This design was run with modified .lib files in place of the original ASAP7 PDK's. Gate delays, capacitances and power were changed (see the excerpt below), so these are not the results of the original ASAP7. The PDK's .lef, .gds and wire RC files are unchanged.

$ cat src/rtl/mem_arbiter_pkg.sv
// Shared types and constants for the cache-to-memory line arbiter.
package arb_types;

    localparam int LINE_W      = 256;
    localparam int OFFSET_BITS = 5;

    typedef enum logic [1:0] {
        IDLE,
        SERVE_I,
        SERVE_D,
        DONE
    } arb_state_e;

endpackage

$ cat src/rtl/mem_arbiter.sv
// Round-robin arbiter merging the icache and dcache line-miss ports onto one
// line-wide physical memory port. One transaction is in flight at a time;
// address, op and write data are latched at grant so that requester changes
// during service have no effect on the memory side.
module mem_arbiter
    import arb_types::arb_state_e;
    import arb_types::IDLE;
    import arb_types::SERVE_I;
    import arb_types::SERVE_D;
    import arb_types::DONE;
    import arb_types::OFFSET_BITS;
#(
    parameter int LINE_W = 256,
    parameter int ADDR_W = 32
) (
    input  logic              clk,
    input  logic              rst,

    input  logic              i_read,
    input  logic [ADDR_W-1:0] i_addr,
    output logic [LINE_W-1:0] i_rdata,
    output logic              i_resp,

    input  logic              d_read,
    input  logic              d_write,
    input  logic [ADDR_W-1:0] d_addr,
    input  logic [LINE_W-1:0] d_wdata,
    output logic [LINE_W-1:0] d_rdata,
    output logic              d_resp,

    output logic              pmem_read,
    output logic              pmem_write,
    output logic [ADDR_W-1:0] pmem_addr,
    output logic [LINE_W-1:0] pmem_wdata,
    input  logic [LINE_W-1:0] pmem_rdata,
    input  logic              pmem_resp
);

    // Clears the within-line offset bits of a requester address.
    localparam logic [ADDR_W-1:0] ALIGN_MASK = ~ADDR_W'((1 << OFFSET_BITS) - 1);

    arb_state_e        state_q, state_d;
    logic              last_grant_q;   // 0 = I owned last, 1 = D owned last
    logic              op_write_q;
    logic [ADDR_W-1:0] addr_q;
    logic [LINE_W-1:0] wdata_q;

    logic i_req, d_req, grant_i, grant_d, serving;

    // Request decode and round-robin tie-break (only acts in IDLE).
    always_comb begin
        i_req   = i_read;
        d_req   = d_read | d_write;
        grant_d = (state_q == IDLE) && d_req && (!i_req || !last_grant_q);
        grant_i = (state_q == IDLE) && i_req && (!d_req ||  last_grant_q);
    end

    // State register plus transaction latches captured at grant time.
    always_ff @(posedge clk) begin
        if (!rst) begin
            state_q      <= IDLE;
            last_grant_q <= 1'b1;
            op_write_q   <= 1'b0;
            addr_q       <= '0;
            wdata_q      <= '0;
        end else begin
            state_q <= state_d;
            if (grant_i) begin
                addr_q       <= i_addr & ALIGN_MASK;
                op_write_q   <= 1'b0;
                last_grant_q <= 1'b0;
            end else if (grant_d) begin
                addr_q       <= d_addr & ALIGN_MASK;
                op_write_q   <= d_write;   // write wins over a simultaneous read
                wdata_q      <= d_wdata;
                last_grant_q <= 1'b1;
            end
        end
    end

    // Next-state logic; DONE is a mandatory one-cycle gap after each response.
    always_comb begin
        state_d = state_q;
        unique case (state_q)
            IDLE: begin
                if (grant_i)      state_d = SERVE_I;
                else if (grant_d) state_d = SERVE_D;
            end
            SERVE_I, SERVE_D: begin
                if (pmem_resp) state_d = DONE;
            end
            DONE:    state_d = IDLE;
            default: state_d = IDLE;
        endcase
    end

    // Memory-side strobes and requester responses, qualified by the owner.
    always_comb begin
        serving    = (state_q == SERVE_I) || (state_q == SERVE_D);
        pmem_read  = serving && !op_write_q;
        pmem_write = serving &&  op_write_q;
        pmem_addr  = addr_q;
        pmem_wdata = wdata_q;
        i_rdata    = pmem_rdata;
        d_rdata    = pmem_rdata;
        i_resp     = (state_q == SERVE_I) && pmem_resp;
        d_resp     = (state_q == SERVE_D) && pmem_resp;
    end

endmodule
$ cat config.mk
export PLATFORM = asap7
export DESIGN_NAME = mem_arbiter
export DESIGN_NICKNAME = d
export VERILOG_FILES = /design/src/rtl/mem_arbiter_pkg.sv /design/src/rtl/mem_arbiter.sv
export SDC_FILE = /design/constraint.sdc
export NUM_CORES = 1
export LEC_CHECK = 0
export BUFFER_PORTS_ARGS = -buffer_cell BUFx2_ASAP7_75t_R
export CORE_AREA = 1 1 46.6 46.8
export CORNER = TC
export DETAILED_ROUTE_END_ITERATION = 8
export DIE_AREA = 0 0 47.6 47.8
export GPL_TIMING_DRIVEN = 0
export SYNTH_ARGS = -nofsm -noshare
export SYNTH_HDL_FRONTEND = slang
export SYNTH_SLANG_ARGS = --single-unit
export TC_NLDM_LIB_FILES = /design/modified/asap7sc7p5t_AO_RVT_TT_nldm_211120.lib /design/modified/asap7sc7p5t_INVBUF_RVT_TT_nldm_220122.lib /design/modified/asap7sc7p5t_OA_RVT_TT_nldm_211120.lib /design/modified/asap7sc7p5t_SIMPLE_RVT_TT_nldm_211120.lib /design/modified/asap7sc7p5t_SEQ_RVT_TT_nldm_220123.lib
export TNS_END_PERCENT = 1
$ cat constraint.sdc
# times in ps, capacitances in fF
create_clock -name clk -period 240 [get_ports clk]
set_clock_uncertainty 20 [all_clocks]
set_input_delay 24 -clock clk [delete_from_list [all_inputs] [get_ports clk]]
set_output_delay 24 -clock clk [all_outputs]
set_load 2 [all_outputs]
$ cat asap7_excerpts/config.mk
# Excerpt of asap7/config.mk
# A value set with ?= is a default, which the design's own settings replace.
export DONT_USE_CELLS          = *x1p*_ASAP7* *xp*_ASAP7*
export DONT_USE_CELLS          += SDF* ICG*
export PLACE_DENSITY ?= 0.60
export MIN_ROUTING_LAYER       ?= M2
export MIN_CLK_ROUTING_LAYER   ?= M4
export MAX_ROUTING_LAYER       ?= M7
$ cat asap7_excerpts/tech.lef
# Excerpt of asap7/lef/asap7_tech_1x_201209.lef
LAYER M2
  TYPE ROUTING ;
  DIRECTION HORIZONTAL ;
  WIDTH 0.018 ;
  PITCH 0.045 0.036 ;
END M2
LAYER M3
  TYPE ROUTING ;
  DIRECTION VERTICAL ;
  PITCH 0.036 ;
  WIDTH 0.018 ;
END M3
LAYER M4
  TYPE ROUTING ;
  DIRECTION HORIZONTAL ;
  PITCH 0.048 ;
  WIDTH 0.024 ;
END M4
LAYER M5
  TYPE ROUTING ;
  DIRECTION VERTICAL ;
  PITCH 0.048 ;
  WIDTH 0.024 ;
END M5
LAYER M6
  TYPE ROUTING ;
  DIRECTION HORIZONTAL ;
  PITCH 0.064 ;
  WIDTH 0.032 ;
END M6
LAYER M7
  TYPE ROUTING ;
  DIRECTION VERTICAL ;
  PITCH 0.064 ;
  WIDTH 0.032 ;
  TYPE ROUTING ;
  DIRECTION VERTICAL ;
END M7
# Excerpt of asap7/lef/asap7sc7p5t_28_R_1x_220121a.lef
SITE asap7sc7p5t
  CLASS CORE ;
  SIZE 0.054 BY 0.270 ;
END asap7sc7p5t
$ cat asap7_excerpts/setRC.tcl
# Excerpt of asap7/setRC.tcl
# kohm/um and fF/um, for estimates until the routed wires are extracted.
set_layer_rc -layer M2 -resistance 4.62311E-02 -capacitance 1.84542E-01
set_layer_rc -layer M3 -resistance 3.63251E-02 -capacitance 1.53955E-01
set_layer_rc -layer M4 -resistance 2.03083E-02 -capacitance 1.89434E-01
set_layer_rc -layer M5 -resistance 1.93005E-02 -capacitance 1.71593E-01
set_layer_rc -layer M6 -resistance 1.18619E-02 -capacitance 1.76146E-01
set_layer_rc -layer M7 -resistance 1.25311E-02 -capacitance 1.47030E-01
set_wire_rc -signal -resistance 3.23151E-02 -capacitance 1.73323E-01
set_wire_rc -clock -resistance 5.13971E-02 -capacitance 1.44549E-01
$ cat asap7_excerpts/modified/cells.lib
/* modified .lib: these are not the original PDK's values */
/* An excerpt, not the whole library; the values are the modified ones that the flow read. It holds,
   for a selection of cell families, the type with the most instances after synthesis of run 1. Some
   cells of the worst setup path after layout of run 1 are included. Some of that path's arcs have
   their delay table, with only the index points near the path's slews and loads. Where several
   tables fit an arc's edges, the slowest sets its delay; tables that set no delay on this path are
   left out. The other tables are samples, cut to their first index points. Units and nominal
   conditions, the same in each file, are given once. Other cells, attributes and tables are
   omitted. */
/* /design/modified/asap7sc7p5t_AO_RVT_TT_nldm_211120.lib (modified) */
library (asap7sc7p5t_AO_RVT_TT_nldm_211120) {
  delay_model : table_lookup;
  capacitive_load_unit (1,ff);
  leakage_power_unit : "1pW";
  time_unit : "1ps";
  voltage_unit : "1V";
  nom_voltage : 0.7;
  lu_table_template (delay_template_7x7_x1) {
    variable_1 : input_net_transition;
    variable_2 : total_output_net_capacitance;
  }
  cell (AO21x1_ASAP7_75t_R) {
    area : 0.08748;
    leakage_power () {
      value : 160.16;
    }
    pin (Y) {
      direction : output;
      function : "(A1 * A2) + (B)";
      max_capacitance : 46.08;
      timing () {
        related_pin : "A1";
        timing_sense : positive_unate;
        timing_type : combinational;
        cell_rise (delay_template_7x7_x1) {
          index_1 ("5, 10, 20");
          index_2 ("0.72, 1.44, 2.88");
          values ( \
            "13.6311, 16.3065, 21.1681", \
            "14.5368, 17.211, 22.068", \
            "16.2006, 18.8775, 23.7445" \
          );
        }
      }
    }
    pin (A1) {
      direction : input;
      capacitance : 0.483742;
    }
    pin (A2) {
      direction : input;
      capacitance : 0.495917;
    }
    pin (B) {
      direction : input;
      capacitance : 0.496541;
    }
  }
}
/* /design/modified/asap7sc7p5t_INVBUF_RVT_TT_nldm_220122.lib (modified) */
library (asap7sc7p5t_INVBUF_RVT_TT_nldm_211120) {
  lu_table_template (delay_template_7x7_x1) {
    variable_1 : input_net_transition;
    variable_2 : total_output_net_capacitance;
  }
  power_lut_template (power_template_7x7_x1) {
    variable_1 : input_transition_time;
    variable_2 : total_output_net_capacitance;
  }
  cell (BUFx2_ASAP7_75t_R) {
    area : 0.0729;
    leakage_power () {
      value : 326.058;
    }
    pin (Y) {
      direction : output;
      function : "A";
      max_capacitance : 92.16;
      timing () {
        related_pin : "A";
        timing_sense : positive_unate;
        timing_type : combinational;
        cell_fall (delay_template_7x7_x1) {
          index_1 ("5, 10");
          index_2 ("1.44, 2.88");
          values ( \
            "13.4824, 15.7079", \
            "14.7126, 16.954" \
          );
        }
      }
      internal_power () {
        related_pin : "A";
        rise_power (power_template_7x7_x1) {
          index_1 ("5, 10, 20");
          index_2 ("1.44, 2.88, 5.76");
          values ( \
            "0.128607, 0.134757, 0.140311", \
            "0.12591, 0.131549, 0.137838", \
            "0.120295, 0.123895, 0.127933" \
          );
        }
      }
    }
    pin (A) {
      direction : input;
      capacitance : 0.416738;
    }
  }
  cell (BUFx3_ASAP7_75t_R) {
    area : 0.08748;
    pin (Y) {
      direction : output;
      function : "A";
      max_capacitance : 92.16;
      timing () {
        related_pin : "A";
        timing_sense : positive_unate;
        timing_type : combinational;
        cell_fall (delay_template_7x7_x1) {
          index_1 ("5, 10, 20, 40");
          index_2 ("1.44, 2.88, 5.76");
          values ( \
            "12.1468, 13.7727, 16.5165", \
            "13.383, 15.0135, 17.7562", \
            "16.0764, 17.6926, 20.4201", \
            "20.6069, 22.307, 25.1251" \
          );
        }
      }
    }
    pin (A) {
      direction : input;
      capacitance : 0.49108;
    }
  }
  cell (BUFx6f_ASAP7_75t_R) {
    area : 0.1458;
    pin (Y) {
      direction : output;
      function : "A";
      max_capacitance : 184.32;
      timing () {
        related_pin : "A";
        timing_sense : positive_unate;
        timing_type : combinational;
        cell_rise (delay_template_7x7_x1) {
          index_1 ("10, 20");
          index_2 ("2.88, 5.76");
          values ( \
            "11.9865, 13.7506", \
            "14.3996, 16.1565" \
          );
        }
      }
    }
    pin (A) {
      direction : input;
      capacitance : 0.938239;
    }
  }
  cell (INVx1_ASAP7_75t_R) {
    area : 0.04374;
    leakage_power () {
      value : 142.221;
    }
    pin (Y) {
      direction : output;
      function : "!A";
      max_capacitance : 46.08;
      timing () {
        related_pin : "A";
        timing_sense : negative_unate;
        timing_type : combinational;
        cell_rise (delay_template_7x7_x1) {
          index_1 ("5, 10, 20");
          index_2 ("0.72, 1.44, 2.88");
          values ( \
            "3.79893, 5.41269, 8.56653", \
            "4.78465, 6.38875, 9.5221", \
            "6.37626, 8.39773, 11.6405" \
          );
        }
      }
    }
    pin (A) {
      direction : input;
      capacitance : 0.632327;
    }
  }
}
/* /design/modified/asap7sc7p5t_OA_RVT_TT_nldm_211120.lib (modified) */
library (asap7sc7p5t_OA_RVT_TT_nldm_211120) {
  lu_table_template (delay_template_7x7_x1) {
    variable_1 : input_net_transition;
    variable_2 : total_output_net_capacitance;
  }
  power_lut_template (power_template_7x7_x1) {
    variable_1 : input_transition_time;
    variable_2 : total_output_net_capacitance;
  }
  cell (OA211x2_ASAP7_75t_R) {
    area : 0.11664;
    leakage_power () {
      value : 240.838;
    }
    pin (Y) {
      direction : output;
      function : "(A1 * B * C) + (A2 * B * C)";
      max_capacitance : 92.16;
      timing () {
        related_pin : "B";
        timing_sense : positive_unate;
        timing_type : combinational;
        when : "(A1 * A2 * C)";
        cell_fall (delay_template_7x7_x1) {
          index_1 ("5, 10");
          index_2 ("1.44, 2.88");
          values ( \
            "23.1594, 25.8054", \
            "24.3114, 26.9795" \
          );
        }
      }
      internal_power () {
        related_pin : "C";
        when : "(!A1 * A2 * B)";
        rise_power (power_template_7x7_x1) {
          index_1 ("5, 10, 20");
          index_2 ("1.44, 2.88");
          values ( \
            "0.209819, 0.216711", \
            "0.207621, 0.214668", \
            "0.206056, 0.212563" \
          );
        }
      }
    }
    pin (A1) {
      direction : input;
      capacitance : 0.409997;
    }
    pin (A2) {
      direction : input;
      capacitance : 0.434203;
    }
    pin (B) {
      direction : input;
      capacitance : 0.330802;
    }
    pin (C) {
      direction : input;
      capacitance : 0.339741;
    }
  }
}
/* /design/modified/asap7sc7p5t_SIMPLE_RVT_TT_nldm_211120.lib (modified) */
library (asap7sc7p5t_SIMPLE_RVT_TT_nldm_211120) {
  lu_table_template (delay_template_7x7_x1) {
    variable_1 : input_net_transition;
    variable_2 : total_output_net_capacitance;
  }
  cell (AND2x2_ASAP7_75t_R) {
    area : 0.08748;
    leakage_power () {
      value : 411.911;
    }
    pin (Y) {
      direction : output;
      function : "(A * B)";
      max_capacitance : 92.16;
      timing () {
        related_pin : "A";
        timing_sense : positive_unate;
        timing_type : combinational;
        cell_rise (delay_template_7x7_x1) {
          index_1 ("5, 10");
          index_2 ("1.44, 2.88");
          values ( \
            "18.0519, 21.3806", \
            "19.1771, 22.4958" \
          );
        }
      }
    }
    pin (A) {
      direction : input;
      capacitance : 0.517159;
    }
    pin (B) {
      direction : input;
      capacitance : 0.563165;
    }
  }
  cell (NAND2x1_ASAP7_75t_R) {
    area : 0.08748;
    leakage_power () {
      value : 145.977;
    }
    pin (Y) {
      direction : output;
      function : "(!A) + (!B)";
      max_capacitance : 46.08;
      timing () {
        related_pin : "A";
        timing_sense : negative_unate;
        timing_type : combinational;
        cell_rise (delay_template_7x7_x1) {
          index_1 ("5, 10");
          index_2 ("0.72, 1.44, 2.88");
          values ( \
            "7.47151, 9.60574, 13.7684", \
            "8.7066, 10.9109, 15.0597" \
          );
        }
      }
    }
    pin (A) {
      direction : input;
      capacitance : 1.03969;
    }
    pin (B) {
      direction : input;
      capacitance : 1.03985;
    }
  }
  cell (NOR3x1_ASAP7_75t_R) {
    area : 0.16038;
    leakage_power () {
      value : 137.718;
    }
    pin (Y) {
      direction : output;
      function : "(!A * !B * !C)";
      max_capacitance : 46.08;
      timing () {
        related_pin : "A";
        timing_sense : negative_unate;
        timing_type : combinational;
        cell_rise (delay_template_7x7_x1) {
          index_1 ("5, 10");
          index_2 ("0.72, 1.44, 2.88");
          values ( \
            "6.50598, 8.62728, 12.7478", \
            "7.46217, 9.6423, 13.7323" \
          );
        }
      }
    }
    pin (A) {
      direction : input;
      capacitance : 1.07899;
    }
    pin (B) {
      direction : input;
      capacitance : 1.04813;
    }
    pin (C) {
      direction : input;
      capacitance : 1.01286;
    }
  }
  cell (OR2x2_ASAP7_75t_R) {
    area : 0.08748;
    leakage_power () {
      value : 217.77;
    }
    pin (Y) {
      direction : output;
      function : "(A) + (B)";
      max_capacitance : 92.16;
      timing () {
        related_pin : "B";
        timing_sense : positive_unate;
        timing_type : combinational;
        cell_fall (delay_template_7x7_x1) {
          index_1 ("10, 20");
          index_2 ("1.44, 2.88");
          values ( \
            "23.6167, 26.972", \
            "26.7753, 30.1312" \
          );
        }
      }
    }
    pin (A) {
      direction : input;
      capacitance : 0.415508;
    }
    pin (B) {
      direction : input;
      capacitance : 0.427026;
    }
  }
  cell (TIELOx1_ASAP7_75t_R) {
    area : 0.04374;
    leakage_power () {
      value : 3.21184;
    }
    pin (L) {
      direction : output;
      function : "0";
    }
  }
  cell (XOR2x2_ASAP7_75t_R) {
    area : 0.16038;
    leakage_power () {
      value : 344.585;
    }
    pin (Y) {
      direction : output;
      function : "(A * !B) + (!A * B)";
      max_capacitance : 92.16;
      timing () {
        related_pin : "A";
        timing_sense : positive_unate;
        timing_type : combinational;
        when : "!B";
        cell_rise (delay_template_7x7_x1) {
          index_1 ("5, 10");
          index_2 ("1.44, 2.88, 5.76");
          values ( \
            "15.2302, 17.8132, 22.24", \
            "16.0278, 18.609, 23.0357" \
          );
        }
      }
    }
    pin (A) {
      direction : input;
      capacitance : 0.819545;
    }
    pin (B) {
      direction : input;
      capacitance : 0.865108;
    }
  }
}
/* /design/modified/asap7sc7p5t_SEQ_RVT_TT_nldm_220123.lib (modified) */
library (asap7sc7p5t_SEQ_RVT_TT_nldm_220123) {
  lu_table_template (delay_template_7x7) {
    variable_1 : input_net_transition;
    variable_2 : total_output_net_capacitance;
  }
  power_lut_template (passive_power_template_7x1) {
    variable_1 : input_transition_time;
  }
  cell (DFFHQNx1_ASAP7_75t_R) {
    area : 0.2916;
    leakage_power () {
      value : 376.769;
    }
    pin (QN) {
      direction : output;
      function : "IQN";
      max_capacitance : 46.08;
      timing () {
        related_pin : "CLK";
        timing_sense : non_unate;
        timing_type : rising_edge;
        cell_rise (delay_template_7x7) {
          index_1 ("10, 20");
          index_2 ("0.72, 1.44");
          values ( \
            "39.8613, 43.8616", \
            "42.5331, 46.5345" \
          );
        }
      }
    }
    pin (CLK) {
      direction : input;
      capacitance : 0.512715;
      internal_power () {
        when : "(!D * !QN)";
        fall_power (passive_power_template_7x1) {
          index_1 ("5, 10");
          values ( \
            "0.355779, 0.353651" \
          );
        }
      }
    }
    pin (D) {
      direction : input;
      capacitance : 0.603528;
    }
    ff (IQN,IQNN) {
      clocked_on : "CLK";
      next_state : "!D";
    }
  }
}
Results with the modified .lib:
# Yosys cells after proc, flatten, opt, wreduce, memory -nomap -nowiden
# Cells that the tools add are included.
dict set report word_totals {
  ff_bits 287
  in_bits 582
  out_inout_bits 804
  word_cells 42
}
dict set report classes {
  muxes 8
  n_bitwise 3
  n_reduce_logical 21
  n_eq_ne 5
}
# op n
set ops {}
lappend ops {{$mux W32} 2}
lappend ops {{$logic_and A1 B1 Y1} 8}
lappend ops {{$mux W2} 3}
lappend ops {{$pmux W2 S3} 1}
lappend ops {{$eq A2 B2 Y1 const B} 2}
lappend ops {{$logic_not A1 Y1} 4}
lappend ops {{$reduce_and A2 Y1} 2}
lappend ops {{$reduce_or A2 Y1} 2}
lappend ops {{$logic_or A1 B1 Y1} 3}
lappend ops {{$ne A3 B3 Y1 const B} 1}
lappend ops {{$eq A2 B1 Y1 const B} 1}
lappend ops {{$logic_not A2 Y1} 1}
lappend ops {{$mux W1} 2}
lappend ops {{$ne A2 B2 Y1 const B} 1}
lappend ops {{$not A1 Y1} 2}
lappend ops {{$reduce_bool A2 Y1} 1}
lappend ops {{$or A1 B1 Y1} 1}

# Longest topological paths before layout
# Gate-level depths: netlist of run 1.
dict set report logic_depth {
  ltp_word 6
  ltp_mapped 8
  mapped_depth_nobuf 4
}

# Least setup slack after synthesis of run 1
# OpenSTA, ideal clock, no wires.
dict set report synth_timing {
  path_type {reg2reg}
  from {reg last_grant_q}
  to {reg addr_q[21] (netlist: pmem_addr[21])}
  t_arrival_ps 175.4
  slack_ps 40.8
  setup_ps 3.8
  n_path_buf 2
  required_ps 216.2
  stages_incl_launch_ff 7
  cell_sequence {DFFHQNx1 > OA21x2 > OR3x1 > BUFx3 > OA22x2 > OA211x2 > BUFx3}
}
dict set report synth_via {
  elab_chain_len 4
  word_cells_on_any_way 7
  cone_classes {mux: 1; reduce/logical: 6}
}
# item line_no
set synth_rtl {}
lappend synth_rtl {{from (decl)} mem_arbiter.sv:43} ;# logic last_grant_q;
lappend synth_rtl {{from (signal assigned)} mem_arbiter.sv:62} ;# last_grant_q <= 1'b1;
lappend synth_rtl {{from (signal assigned)} mem_arbiter.sv:71} ;# last_grant_q <= 1'b0;
lappend synth_rtl {{from (signal assigned)} mem_arbiter.sv:76} ;# last_grant_q <= 1'b1;
lappend synth_rtl {{$logic_not A1 Y1} mem_arbiter.sv:54} ;# grant_d = (state_q == IDLE) && d_req && (!i_req || !last_grant_q);
lappend synth_rtl {{$logic_or A1 B1 Y1} mem_arbiter.sv:54}
lappend synth_rtl {{$logic_and A1 B1 Y1} mem_arbiter.sv:54}
lappend synth_rtl {{$reduce_bool A2 Y1 (no line)} -}
lappend synth_rtl {{to (signal assigned)} mem_arbiter.sv:69} ;# addr_q <= i_addr & ALIGN_MASK;
lappend synth_rtl {{to (signal assigned)} mem_arbiter.sv:73} ;# addr_q <= d_addr & ALIGN_MASK;
lappend synth_rtl {{to (decl)} mem_arbiter.sv:45} ;# logic [ADDR_W-1:0] addr_q;
# Several ways; a longest one is shown, not always the timed one.
# A chain may end at the register's enable or synchronous reset.

# Worst setup path after layout of run 1
dict set report layout_timing {
  from {reg state_q[0]}
  to {reg wdata_q[184] (netlist: pmem_wdata[184])}
}
dict set report layout_via {
  elab_chain_len 5
  word_cells_on_any_way 7
  cone_classes {bitwise: 1; reduce/logical: 6}
}
# item line_no
set layout_rtl {}
lappend layout_rtl {{from (decl)} mem_arbiter.sv:42} ;# arb_state_e state_q, state_d;
lappend layout_rtl {{from (signal assigned)} mem_arbiter.sv:67} ;# state_q <= state_d;
lappend layout_rtl {{$logic_not A2 Y1 *} {mem_arbiter.sv:54, mem_arbiter.sv:55}}
lappend layout_rtl {{$logic_and A1 B1 Y1 (2 in a row)} mem_arbiter.sv:55} ;# grant_i = (state_q == IDLE) && i_req && (!d_req || last_grant_q);
lappend layout_rtl {{$not A1 Y1 (no line)} -}
lappend layout_rtl {{$reduce_and A2 Y1 (no line) *} -}
lappend layout_rtl {{to (signal assigned)} mem_arbiter.sv:75} ;# wdata_q <= d_wdata;
lappend layout_rtl {{to (decl)} mem_arbiter.sv:46} ;# logic [LINE_W-1:0] wdata_q;
# Every way passes the cells marked *; elsewhere a longest branch is shown, timed or not.

# Cells and area after synthesis of run 1, for the excerpt's cell types
# cell n total_area_um2
set synth_cell_usage {}
lappend synth_cell_usage {BUFx2 628 45.781}
lappend synth_cell_usage {DFFHQNx1 287 83.689}
lappend synth_cell_usage {INVx1 287 12.553}
lappend synth_cell_usage {OA211x2 273 31.843}
lappend synth_cell_usage {BUFx3 256 22.395}
lappend synth_cell_usage {OR2x2 256 22.395}
lappend synth_cell_usage {AO21x1 15 1.312}
lappend synth_cell_usage {AND2x2 14 1.225}
lappend synth_cell_usage {BUFx6f 2 0.292}
lappend synth_cell_usage {NAND2x1 2 0.175}
lappend synth_cell_usage {NOR3x1 1 0.160}
lappend synth_cell_usage {XOR2x2 1 0.160}
lappend synth_cell_usage {TIELOx1 1 0.044}
lappend synth_cell_usage {{other types (7)} 53 5.992}
lappend synth_cell_usage {total 2076 228.017}

# Slew, load and delay along the final worst setup path of run 1
# Loads are pin plus wire capacitance. Wire resistance can move a delay away from a plain table lookup.
dict set report layout_launch {
  path_type {reg2reg}
  launch_clk_at_ps 58.2
}
# cell arc edges wire_delay_in_ps in_slew_ps fanout load_cap_fF arc_delay_ps out_arrival_ps
set layout_arcs {}
lappend layout_arcs {DFFHQNx1 {CLK -> QN} {rise -> rise} 0.0 10.1 1 0.95 41.2 99.4}
lappend layout_arcs {BUFx6f {A -> Y} {rise -> rise} 0.0 16.2 4 2.68 13.3 112.7}
lappend layout_arcs {OA211x2 {B -> Y} {rise -> rise} 0.2 6.2 2 1.94 18.8 131.8}
lappend layout_arcs {OAI21x1 {B -> Y} {rise -> fall} 0.2 11.0 5 7.16 17.8 149.8}
lappend layout_arcs {BUFx6f {A -> Y} {fall -> fall} 3.0 36.1 10 13.41 20.6 173.4}
lappend layout_arcs {BUFx3 {A -> Y} {fall -> fall} 11.6 39.3 10 4.92 24.0 209.1}
lappend layout_arcs {OR2x2 {B -> Y} {fall -> fall} 0.2 12.4 1 0.98 23.3 232.5}
lappend layout_arcs {BUFx2 {A -> Y} {fall -> fall} 0.1 9.3 1 0.83 13.6 246.2}
lappend layout_arcs {OA211x2 {B -> Y} {fall -> fall} 0.1 5.5 1 0.51 21.6 267.9}
lappend layout_arcs {BUFx3 {A -> Y} {fall -> fall} 0.0 8.1 1 0.81 12.2 280.1}
dict set report layout_capture {
  t_arrival_ps 280.2
  required_ps 278.0
  slack_ps -2.1
}

Results with the modified .lib:
==> flow_metrics.py, run 1 <==
metrics = {
    "synth": {
        "ys_dominant_reg_cell": "DFFHQNx1",
        "synth-async-reset-ratio_pct": 0,
        "ys_seq_elements": 287,
        "yosys-top-cells-count": "BUFx2, DFFHQNx1, INVx1",
        "yosysWarnings": 1,
        "netlist_instances": 2076,
        "synth_area_um2": 228.0,
        "yosysUniqueCellTypes": 20,
        "yosys.area.top_type": "DFFHQNx1",
        "synth_most_common_cell": "BUFx2",
        "synth_area_per_cell_um2": 0.1098,
        "seq_area_frac_synth_pct": 36.70,
        "ys_top_cells_by_area": "DFFHQNx1, BUFx2, OA211x2",
        "synth_top_area_share_pct": 36.70,
    },
    "finish": {
        "diodes": 0,
        "syn_to_final_growth_pct": 72.89,
        "layout-drive-gt1-share_pct": 84.90,
        "final_area_um2": 394.2,
        "final_util_pct": 18.98,
        "nNetsFinal": 4553,
    },
    "critical_path": {
        "crit_chain": "BUFx6f > OA211x2 > OAI21x1 > BUFx6f > BUFx3 > OR2x2 > BUFx2 > OA211x2 > BUFx3",
        "timing_worst_setup_path_type": "reg2reg",
        "critPathSlowestCell": "DFFHQNx1",
        "critPathCaptureType": "flop",
        "worst_ep_required_time_ps": 278,
        "slowest_delay_ps": 41,
        "cp-start-kind": "flop",
        "path_max_fanout": 10,
        "cp_data_arrival_time_ps": 280,
    },
    "sta": {
        "rsz0062_at_grt": "true",
        "worst_slack_ps": -2.134,
        "maxSlewHeadroom_pct": 78.88,
        "report.final.setup_viol": 19,
        "whs_ps": 8.292,
        "period_minus_slack_ps": 242.1,
        "post-route-period-util_pct": 100.9,
        "hold_viol": 0,
        "max_clock_freq_mhz": 4130,
        "maxSlewViolCount": 0,
        "worstMarginPinSlew_ps": 67.60,
    },
    "place": {
        "placed_area_um2": 321.7,
        "dp_hpwl_mm": 12.91,
        "gp_congestion": 0.6424,
        "port_buffers": 1113,
        "dp_worst_setup_slack_ps": -7.549,
    },
    "die": {
        "std_cell_rows": 169,
        "io_pins": 1386,
        "start_util_pct": 10.98,
        "coreArea_mm2": 0.002077,
        "die-height_um": 47.80,
        "die_area_mm2": 0.002275,
        "chipWidth_um": 47.60,
    },
    "route": {
        "avgViaCountPerCell": 5.819,
        "wl_per_cell_um": 3.370,
        "num_vias": 25660,
        "drtAntennaViolNets": 0,
        "first_iter_violations": 304,
        "drt-total-wl_mm": 14.86,
        "drc_errors": 0,
        "firstDrtPassIters": 4,
    },
    "grt": {
        "grt_pass1_wl_mm": 18.97,
        "grt_pass1_vias": 24140,
        "grt_start_max_net_pins": 18,
        "grt_usage_pct": 7.418,
        "grt.overflow.total": 0,
    },
    "clocking": {
        "htreeDepth": 1,
        "cts.path.max_buffers": 3,
        "cts.sinks": 287,
        "cts_tree": "done",
        "cts_buffers": 24,
        "insertion_delay_ps": 60,
        "clk_pin_slew_ps": 12,
        "cts_root_buf": "BUFx16f",
    },
    "hold_path": {
        "min_path_type": "in2reg",
    },
    "run_status": {
        "status": "finished, violations left",
        "violations": "negative setup slack",
    },
    "pwr": {
        "vdd_drop_max_mv": 4.666,
        "powerDensity_mw_per_mm2": 13730,
        "p_leak_uw": 0.8356,
    },
    "run": {
        "maxCapViolations": 0,
    },
}
-- cells by family (layout without fill, tap and decap cells) --
family,Yosys count,count (layout),share of synthesized area (%)
compound gates,333,333,16.85
buf+inv,1174,3081,35.58
other cells,1,5,0.01918
flops,287,287,36.70
xor+xnor,1,1,0.07034
simple gates,280,280,10.77
-- critical path, delay by kind of cell (launching register included) --
family / cells / cell delay, ps
flops: 1 / 41
buf+inv: 5 / 84
simple gates: 1 / 23
compound gates: 3 / 58
-- layer usage --
metal  GRT usage, %  routed length (um)  vias up
M1                -                   -     9480
M2            13.21                4461    12590
M3            12.97                5862     2636
M4            6.980                3060      887
M5            3.211                1241       52
M6            1.059                 232       14
M7                0                   1        -
-- layout by cell type, fill, tap and decap left out, types with 3 or more instances in the layout --
| master | instances |
|---|---|
| BUFx2 | 2472 |
| INVx1 | 287 |
| DFFHQNx1 | 287 |
| OA211x2 | 273 |
| BUFx3 | 252 |
| OR2x2 | 248 |
| OA21x2 | 29 |
| BUFx24 | 25 |
| AO21x1 | 15 |
| OA22x2 | 15 |
| BUFx6f | 14 |
| AND2x2 | 13 |
| BUFx12f | 11 |
| OR2x6 | 8 |
| BUFx5 | 6 |
| TIELOx1 | 5 |
| AND3x1 | 3 |
| BUFx4f | 3 |
| BUFx16f | 3 |
| INVx3 | 3 |
-- cell type report --
type | instances | area [um2]
fillers | 8386 | 1683
repair buffers | 1872 | 137.8
flip-flops and latches | 287 | 83.69
plain buffers | 880 | 69.74
multi-input cells | 614 | 63.99
clock buffers | 35 | 12.80
inverters | 287 | 12.55
well taps | 423 | 12.33
clock inverters | 7 | 1.094
tie cells | 5 | 0.2187
-- path summary, 6_finish.rpt --
check	startpoint	to	slack (ps)	cells past startpoint
min	d_addr[14]	pmem_addr[14]	8	6
max reg2reg	state_q[0]	pmem_wdata[184]	-2	9
min reg2reg	pmem_wdata[69]	pmem_wdata[69]	33	2
max	state_q[0]	pmem_wdata[184]	-2	9
-- through the flow --
stage          std cells  TNS (ps)  power [uW]
2_1_floorplan       2080         0        2834
5_1_grt             4410     -1049        5659
3_3_place_gp        3616    -41.66        3627
4_1_cts             4399    -5.467        5413
6_report            4410    -18.18        5413
3_5_place_dp        3616    -104.0        3634
-- flip-flops by register name, indices dropped and copies added, names as in the netlist --
| register | cells |
|---|---|
| last_grant_q | 1 |
| pmem_wdata | 256 |
| pmem_addr | 27 |
| state_q | 2 |
| op_write_q | 1 |
-- where the power goes --
group | total, uW | internal, uW | switching, uW
registers | 1270 | 1190 | 78.7
logic | 2630 | 1390 | 1240
clock network | 1520 | 907 | 610
total | 5410 | 3480 | 1930
-- what timing repair did --
action	in CTS	in global routing
gates resized for setup	17	57
setup endpoints to repair	31	215
hold endpoints to repair	287	5
pin swaps	3	14
setup buffers	7	8
hold buffers	735	8
cloned	0	1
Power figures use the tool's default switching activity.
==> inputs of run 2 (changes only) <==
--- a/config.mk
+++ b/config.mk
@@ -11,6 +11,7 @@
 export DETAILED_ROUTE_END_ITERATION = 8
 export DIE_AREA = 0 0 47.6 47.8
 export GPL_TIMING_DRIVEN = 0
+export PLACE_DENSITY = 0.43
 export SYNTH_ARGS = -nofsm -noshare
 export SYNTH_HDL_FRONTEND = slang
 export SYNTH_SLANG_ARGS = --single-unit
Results with the modified .lib:
==> run 2 against run 1 <==
- clock power about the same
- combinational power decreased by 2%
- sequential cell count did not move
- cell count grew 0.43%
- critical endpoint is now pmem_write
- fmax up 0.51%
- design area is 0.31% higher
- first-iteration DRC count grew 5.3%
- sequential share of layout area down 0.067 points
- non-clock buffer count up 17
- the flow still finishes with violations (negative setup slack)
- count of clock-buffer cells in the layout increased by 1
- setup slack improved by 1.2 ps
- sequential power about the same
- critical path type is now reg2out
==> flow_metrics.py, run 2 (synthesis results as in run 1) <==
metrics = {
    "die": {
        "std_cell_rows": 169,
        "coreArea_mm2": 0.002077,
        "io_pins": 1386,
        "die-height_um": 47.80,
        "start_util_pct": 10.98,
        "chipWidth_um": 47.60,
        "die_area_mm2": 0.002275,
    },
    "critical_path": {
        "path_max_fanout": 4,
        "cp_data_arrival_time_ps": 197,
        "crit_family": "buffers and inverters",
        "slowest_delay_ps": 40,
        "timing_worst_setup_path_type": "reg2out",
        "critical_path_buf_inv_count": 4,
        "cp-start-kind": "flop",
        "critPathCaptureType": "output pin",
        "crit_chain": "BUFx6f > BUFx3 > BUFx3 > XOR2x2 > AND2x2 > BUFx6f",
        "critPathSlowestCell": "DFFHQNx1",
        "r2r_slack_ps": 1,
        "worst_ep_required_time_ps": 196,
    },
    "finish": {
        "final-instance-count-excl-fill": 4429,
        "fillers": 8975,
        "syn_to_final_growth_pct": 73.43,
        "nNetsFinal": 4571,
        "layout_commonest_cell": "BUFx2",
        "final_util_pct": 19.04,
        "diodes": 0,
        "layout_common_cells": "BUFx2, INVx1, DFFHQNx1",
        "largest_reg_flops": 256,
        "layout-drive-gt1-share_pct": 84.92,
    },
    "sta": {
        "maxSlewViolCount": 0,
        "setup-tns-final_ps": -1.742,
        "rsz0062_at_grt": "true",
        "post-route-period-util_pct": 100.4,
        "period_minus_slack_ps": 240.9,
        "report.final.setup_viol": 2,
        "worstMarginPinSlew_ps": 76.44,
        "maxSlewHeadroom_pct": 76.11,
        "whs_ps": 3.315,
        "worst_slack_ps": -0.9060,
        "hold_viol": 0,
        "max_clock_freq_mhz": 4151,
    },
    "route": {
        "first_iter_violations": 320,
        "drc_errors": 0,
        "drt-total-wl_mm": 13.30,
        "avgViaCountPerCell": 5.607,
        "num_vias": 24830,
        "wl_per_cell_um": 3.002,
        "firstDrtPassIters": 4,
        "drtAntennaViolNets": 0,
    },
    "place": {
        "numPlacedInstances": 3616,
        "dp_worst_setup_slack_ps": -14.78,
        "port_buffers": 1113,
        "gp_congestion": 0.6066,
        "dp_hpwl_mm": 11.55,
    },
    "pwr": {
        "p_leak_uw": 0.8367,
        "powerDensity_mw_per_mm2": 13620,
        "vdd_drop_max_mv": 5.330,
    },
    "clocking": {
        "insertion_delay_ps": 63,
        "cts_buffers": 25,
        "cts.path.max_buffers": 3,
        "cts.sinks": 287,
        "clk_pin_slew_ps": 12,
        "cts_tree": "done",
        "cts_root_buf": "BUFx16f",
        "htreeDepth": 1,
    },
    "grt": {
        "grt_start_max_net_pins": 17,
        "grt_usage_pct": 6.589,
        "grt.overflow.total": 0,
        "grt_pass1_vias": 23160,
        "grt_pass1_wl_mm": 17.18,
    },
    "run_status": {
        "violations": "negative setup slack",
        "status": "finished, violations left",
    },
    "run": {
        "maxCapViolations": 0,
    },
    "hold_path": {
        "min_path_type": "in2reg",
    },
}
run 2: power breakdown:
group | total (uW) | internal, uW | switching (uW)
combinational | 2580 | 1380 | 1200
clock | 1540 | 912 | 630
sequential | 1270 | 1190 | 77.0
run 2: per-layer routing:
metal  track usage, %  vias to the layer above  routed length [um]
M5              2.753                       12                1148
M3              10.95                     2152                4983
M4              5.546                      891                2338
M7                  0                        -                   0
M6            0.02432                        4                   9
M2              13.61                    12260                4817
M1                  -                     9517                   -
run 2: timing repair:
item / CTS / global route
resized for setup: 27 / 48
cloned: 2 / 5
setup buffers: 0 / 14
hold buffers: 734 / 16
endpoints found under the setup margin: 87 / 138
endpoints found under the hold margin: 287 / 13
pin swaps: 1 / 3
run 2: worst reg2reg max path, stage by stage, from the launching register on:
cell and delay, ps:
DFFHQNx1 41, BUFx6f 13, OA211x2 19, OAI21x1 14, BUFx3 24, BUFx6f 23, OR2x2 24, BUFx2 13
OA211x2 21, BUFx2 13, BUFx3 11
run 2: worst paths after layout:
kind               startpoint              end  cells past startpoint
setup / recovery   state_q[1]       pmem_write                      6
hold / removal    d_wdata[56]   pmem_wdata[56]                      5
setup reg to reg   state_q[1]  pmem_wdata[222]                     10
hold reg to reg    op_write_q       op_write_q                      2
run 2: layout make-up:
cell class | instances | area, um2 | area share, %
Tie cell | 5 | 0.2187 | 0.05530
Clock buffer | 36 | 12.86 | 3.252
Tap cell | 423 | 12.33 | 3.119
Clock inverter | 8 | 1.618 | 0.4092
Buffer | 885 | 70.74 | 17.89
Timing Repair Buffer | 1884 | 138.2 | 34.94
Multi-Input combinational cell | 614 | 63.25 | 15.99
Sequential cell | 287 | 83.69 | 21.16
Inverter | 287 | 12.55 | 3.174
run 2: through the flow:
step / power [uW] / area [um2]
6_report: 5387 / 395.5
5_1_grt: 5667 / 395.5
4_1_cts: 5423 / 390.5
3_5_place_dp: 3628 / 321.7
3_3_place_gp: 3631 / 321.7
2_1_floorplan: 2834 / 228.2
==> inputs of run 3 (changes only) <==
--- a/config.mk
+++ b/config.mk
@@ -5,13 +5,14 @@
 export SDC_FILE = /design/constraint.sdc
 export NUM_CORES = 1
 export LEC_CHECK = 0
+export ABC_AREA = 1
 export BUFFER_PORTS_ARGS = -buffer_cell BUFx2_ASAP7_75t_R
-export CORE_AREA = 1 1 46.6 46.8
+export CORE_AREA = 1 1 46.5 46.7
 export CORNER = TC
 export DETAILED_ROUTE_END_ITERATION = 8
-export DIE_AREA = 0 0 47.6 47.8
+export DIE_AREA = 0 0 47.5 47.7
 export GPL_TIMING_DRIVEN = 0
-export PLACE_DENSITY = 0.43
+export PLACE_DENSITY = 0.44
 export SYNTH_ARGS = -nofsm -noshare
 export SYNTH_HDL_FRONTEND = slang
 export SYNTH_SLANG_ARGS = --single-unit
Results with the modified .lib:
==> run 3 against run 2 <==
- the run ends with negative hold slack unresolved
- synthesized cell count is 16% higher
- register-to-register slack barely moved
- first-iteration DRC count shrank 5.3%
- fmax grew 1.3%
- power grew 23%
- critical path depth up 3
- setup slack improved by 3.2 ps
- combinational power up 38%
- clock power hardly changed
- utilization is 1.2 points higher
- cell count grew 10%
==> flow_metrics.py, run 3 <==
metrics = {
    "run_status": {
        "status": "finished, violations left",
        "violations": "negative hold slack",
    },
    "die": {
        "die_area_mm2": 0.002266,
        "coreArea_mm2": 0.002062,
        "io_pins": 1386,
        "std_cell_rows": 168,
        "chipWidth_um": 47.50,
        "die-height_um": 47.70,
        "start_util_pct": 11.66,
    },
    "hold_path": {
        "hold_end": "last_grant_q",
        "hp-start": "rst",
        "min_path_type": "in2reg",
        "hold_depth": 3,
    },
    "route": {
        "firstDrtPassIters": 5,
        "drtAntennaViolNets": 0,
        "drc_errors": 0,
        "avgViaCountPerCell": 5.445,
        "wl_per_cell_um": 2.865,
        "wl_m2_mm": 4.601,
        "dr_wl_m3_mm": 5.359,
        "wl_m4_mm": 2.707,
        "first_iter_violations": 303,
        "drt-total-wl_mm": 13.98,
        "num_vias": 26570,
    },
    "critical_path": {
        "rr_startpoint": "state_q[0]",
        "cp-start-kind": "flop",
        "r2r_slack_ps": 2,
        "cp_data_arrival_time_ps": 269,
        "crit_chain": "BUFx6f > NAND2x2 > NOR3x2 > BUFx12f > BUFx12f > BUFx3 > BUFx12f > OA211x2 > BUFx2",
        "critPathSlowestCell": "DFFHQNx1",
        "ff2ff_path_depth": 9,
        "timing_worst_setup_path_type": "reg2reg",
        "worst_ep_required_time_ps": 272,
        "r2r-end": "pmem_wdata[118]",
        "path_max_fanout": 10,
        "slowest_delay_ps": 40,
        "critPathCaptureType": "flop",
        "path_common_cell": "BUFx12f",
    },
    "run": {
        "maxCapViolations": 0,
    },
    "synth": {
        "synth_area_um2": 240.5,
        "synth_top_area_share_pct": 34.80,
        "yosys.area.top_type": "DFFHQNx1",
        "ys_dominant_reg_cell": "DFFHQNx1",
        "synth_most_common_cell": "BUFx2",
        "yosysWarnings": 1,
        "seq_area_frac_synth_pct": 34.80,
        "synth_area_per_cell_um2": 0.1001,
        "ys_seq_elements": 287,
        "synth-async-reset-ratio_pct": 0,
        "yosysUniqueCellTypes": 22,
        "netlist_instances": 2403,
        "yosys-top-cells-count": "BUFx2, INVx1, DFFHQNx1",
        "ys_top_cells_by_area": "DFFHQNx1, BUFx2, OA211x2",
    },
    "place": {
        "dp_worst_setup_slack_ps": -12.20,
        "dp_hpwl_mm": 12.16,
        "port_buffers": 1113,
        "numPlacedInstances": 3941,
        "gp_congestion": 0.6583,
    },
    "clocking": {
        "htreeDepth": 1,
        "cts_root_buf": "BUFx16f",
        "clk_pin_slew_ps": 10,
        "cts_buffers": 25,
        "cts_tree": "done",
        "cts.path.max_buffers": 3,
        "insertion_delay_ps": 60,
        "cts.sinks": 287,
    },
    "finish": {
        "layout_common_cells": "BUFx2, INVx1, DFFHQNx1",
        "fillers": 9103,
        "syn_to_final_growth_pct": 73.76,
        "largest_reg_flops": 256,
        "layout_commonest_cell": "BUFx2",
        "layout-drive-gt1-share_pct": 72.23,
        "final-instance-count-excl-fill": 4879,
        "diodes": 0,
        "nNetsFinal": 5022,
    },
    "grt": {
        "grt_start_max_net_pins": 18,
        "grt_pass1_vias": 24810,
        "grt_pass1_wl_mm": 18.11,
        "grt.overflow.total": 0,
        "grt_usage_pct": 6.994,
    },
    "pwr": {
        "power_frac_seq_pct": 22.9,
        "vdd_drop_max_mv": 5.401,
        "netSwitchingFraction_pct": 40.22,
        "p_int_uw": 3955,
        "p_leak_uw": 0.8373,
        "powerDensity_mw_per_mm2": 15840,
        "p_comb_share_pct": 53.9,
        "clkPwrFrac_pct": 23.2,
        "switchingPower_uw": 2661,
    },
    "sta": {
        "whs_ps": -1.553,
        "max_clock_freq_mhz": 4207,
        "worst_slack_ps": 2.299,
        "hold_viol": 3,
        "rsz0062_at_grt": "true",
        "maxSlewViolCount": 0,
        "worstMarginPinSlew_ps": 69.66,
        "post-route-period-util_pct": 99.04,
        "report.final.setup_viol": 0,
        "period_minus_slack_ps": 237.7,
        "maxSlewHeadroom_pct": 78.23,
    },
}
-- run 3: worst max path at each step --
stage | depth (start not counted) | start | to
floorplan | 9 | state_q[1] | pmem_wdata[241]
global placement | 8 | state_q[1] | pmem_wdata[81]
detailed placement | 8 | state_q[1] | pmem_wdata[81]
CTS | 5 | state_q[1] | pmem_write
global route | 9 | state_q[0] | pmem_wdata[118]
finish | 9 | state_q[0] | pmem_wdata[118]
-- run 3: power by group through the flow --
stage	combinational (uW)	sequential, uW	clock [uW]
2_1_floorplan	2120	1530	0
3_3_place_gp	3250	1540	0
3_5_place_dp	3240	1540	0
4_1_cts	3540	1520	1570
5_1_grt	3830	1530	1620
6_report	3570	1510	1540
-- run 3: cell families (layout without fill, tap and decap cells) --
group | count (synthesis) | in the layout | share of synthesized area (%)
buffers and inverters | 1481 | 3532 | 38.19
AO/OA/AOI/OAI | 329 | 329 | 15.66
AND/OR/NAND/NOR | 304 | 304 | 11.26
flip-flops | 287 | 287 | 34.80
other | 1 | 5 | 0.01819
XOR/XNOR | 1 | 1 | 0.06670
-- run 3: critical path: cells and delay by family, from the launching register on --
family | cells | cell delay (ps)
simple gates | 2 | 23
compound gates | 1 | 19
buf+inv | 6 | 98
flops | 1 | 40
-- run 3: final cells by class --
type / instances / area [um2] / share of cell area (%)
Timing Repair Buffer: 2006 / 147.7 / 35.34
Sequential cell: 287 / 83.69 / 20.03
Buffer: 887 / 68.13 / 16.31
Multi-Input combinational cell: 634 / 65.26 / 15.62
Inverter: 594 / 26.01 / 6.225
Clock buffer: 34 / 12.45 / 2.980
Tap cell: 421 / 12.28 / 2.938
Clock inverter: 11 / 2.114 / 0.5060
Tie cell: 5 / 0.2187 / 0.05234
-- run 3: through the flow --
| step | cell area, um2 | utilization, % | hold WS [ps] | total power, uW | setup TNS [ps] |
|---|---|---|---|---|---|
| 2_1_floorplan | 240.6 | - | 9.164 | 3647 | 0 |
| 3_3_place_gp | 334.0 | 16.20 | 22.38 | 4784 | -195.1 |
| 3_5_place_dp | 334.0 | 16.20 | 22.67 | 4780 | -129.2 |
| 4_1_cts | 408.4 | 19.80 | -43.24 | 6621 | 0 |
| 5_1_grt | 417.8 | 20.26 | 0.1963 | 6982 | -457.6 |
| 6_report | 417.8 | 20.26 | -1.553 | 6617 | 0 |
-- run 3: what timing repair did --
| item | 4_1_cts | 5_1_grt |
|---|---|---|
| endpoints found under the hold margin | 287 | 25 |
| gates resized for setup | 21 | 70 |
| setup buffers | 5 | 19 |
| hold buffers | 799 | 66 |
| setup endpoints to repair | 72 | 165 |
| pin swaps | 1 | 20 |
| gates cloned | 0 | 4 |
-- run 3: layer usage --
metal	track usage [%]	vias up	share of wire, %
M7	0	-	0
M6	0.5673	6	0.85
M5	3.086	20	8.5
M4	7.027	899	19
M3	11.68	2171	38
M2	12.88	13050	33
M1	-	10420	-
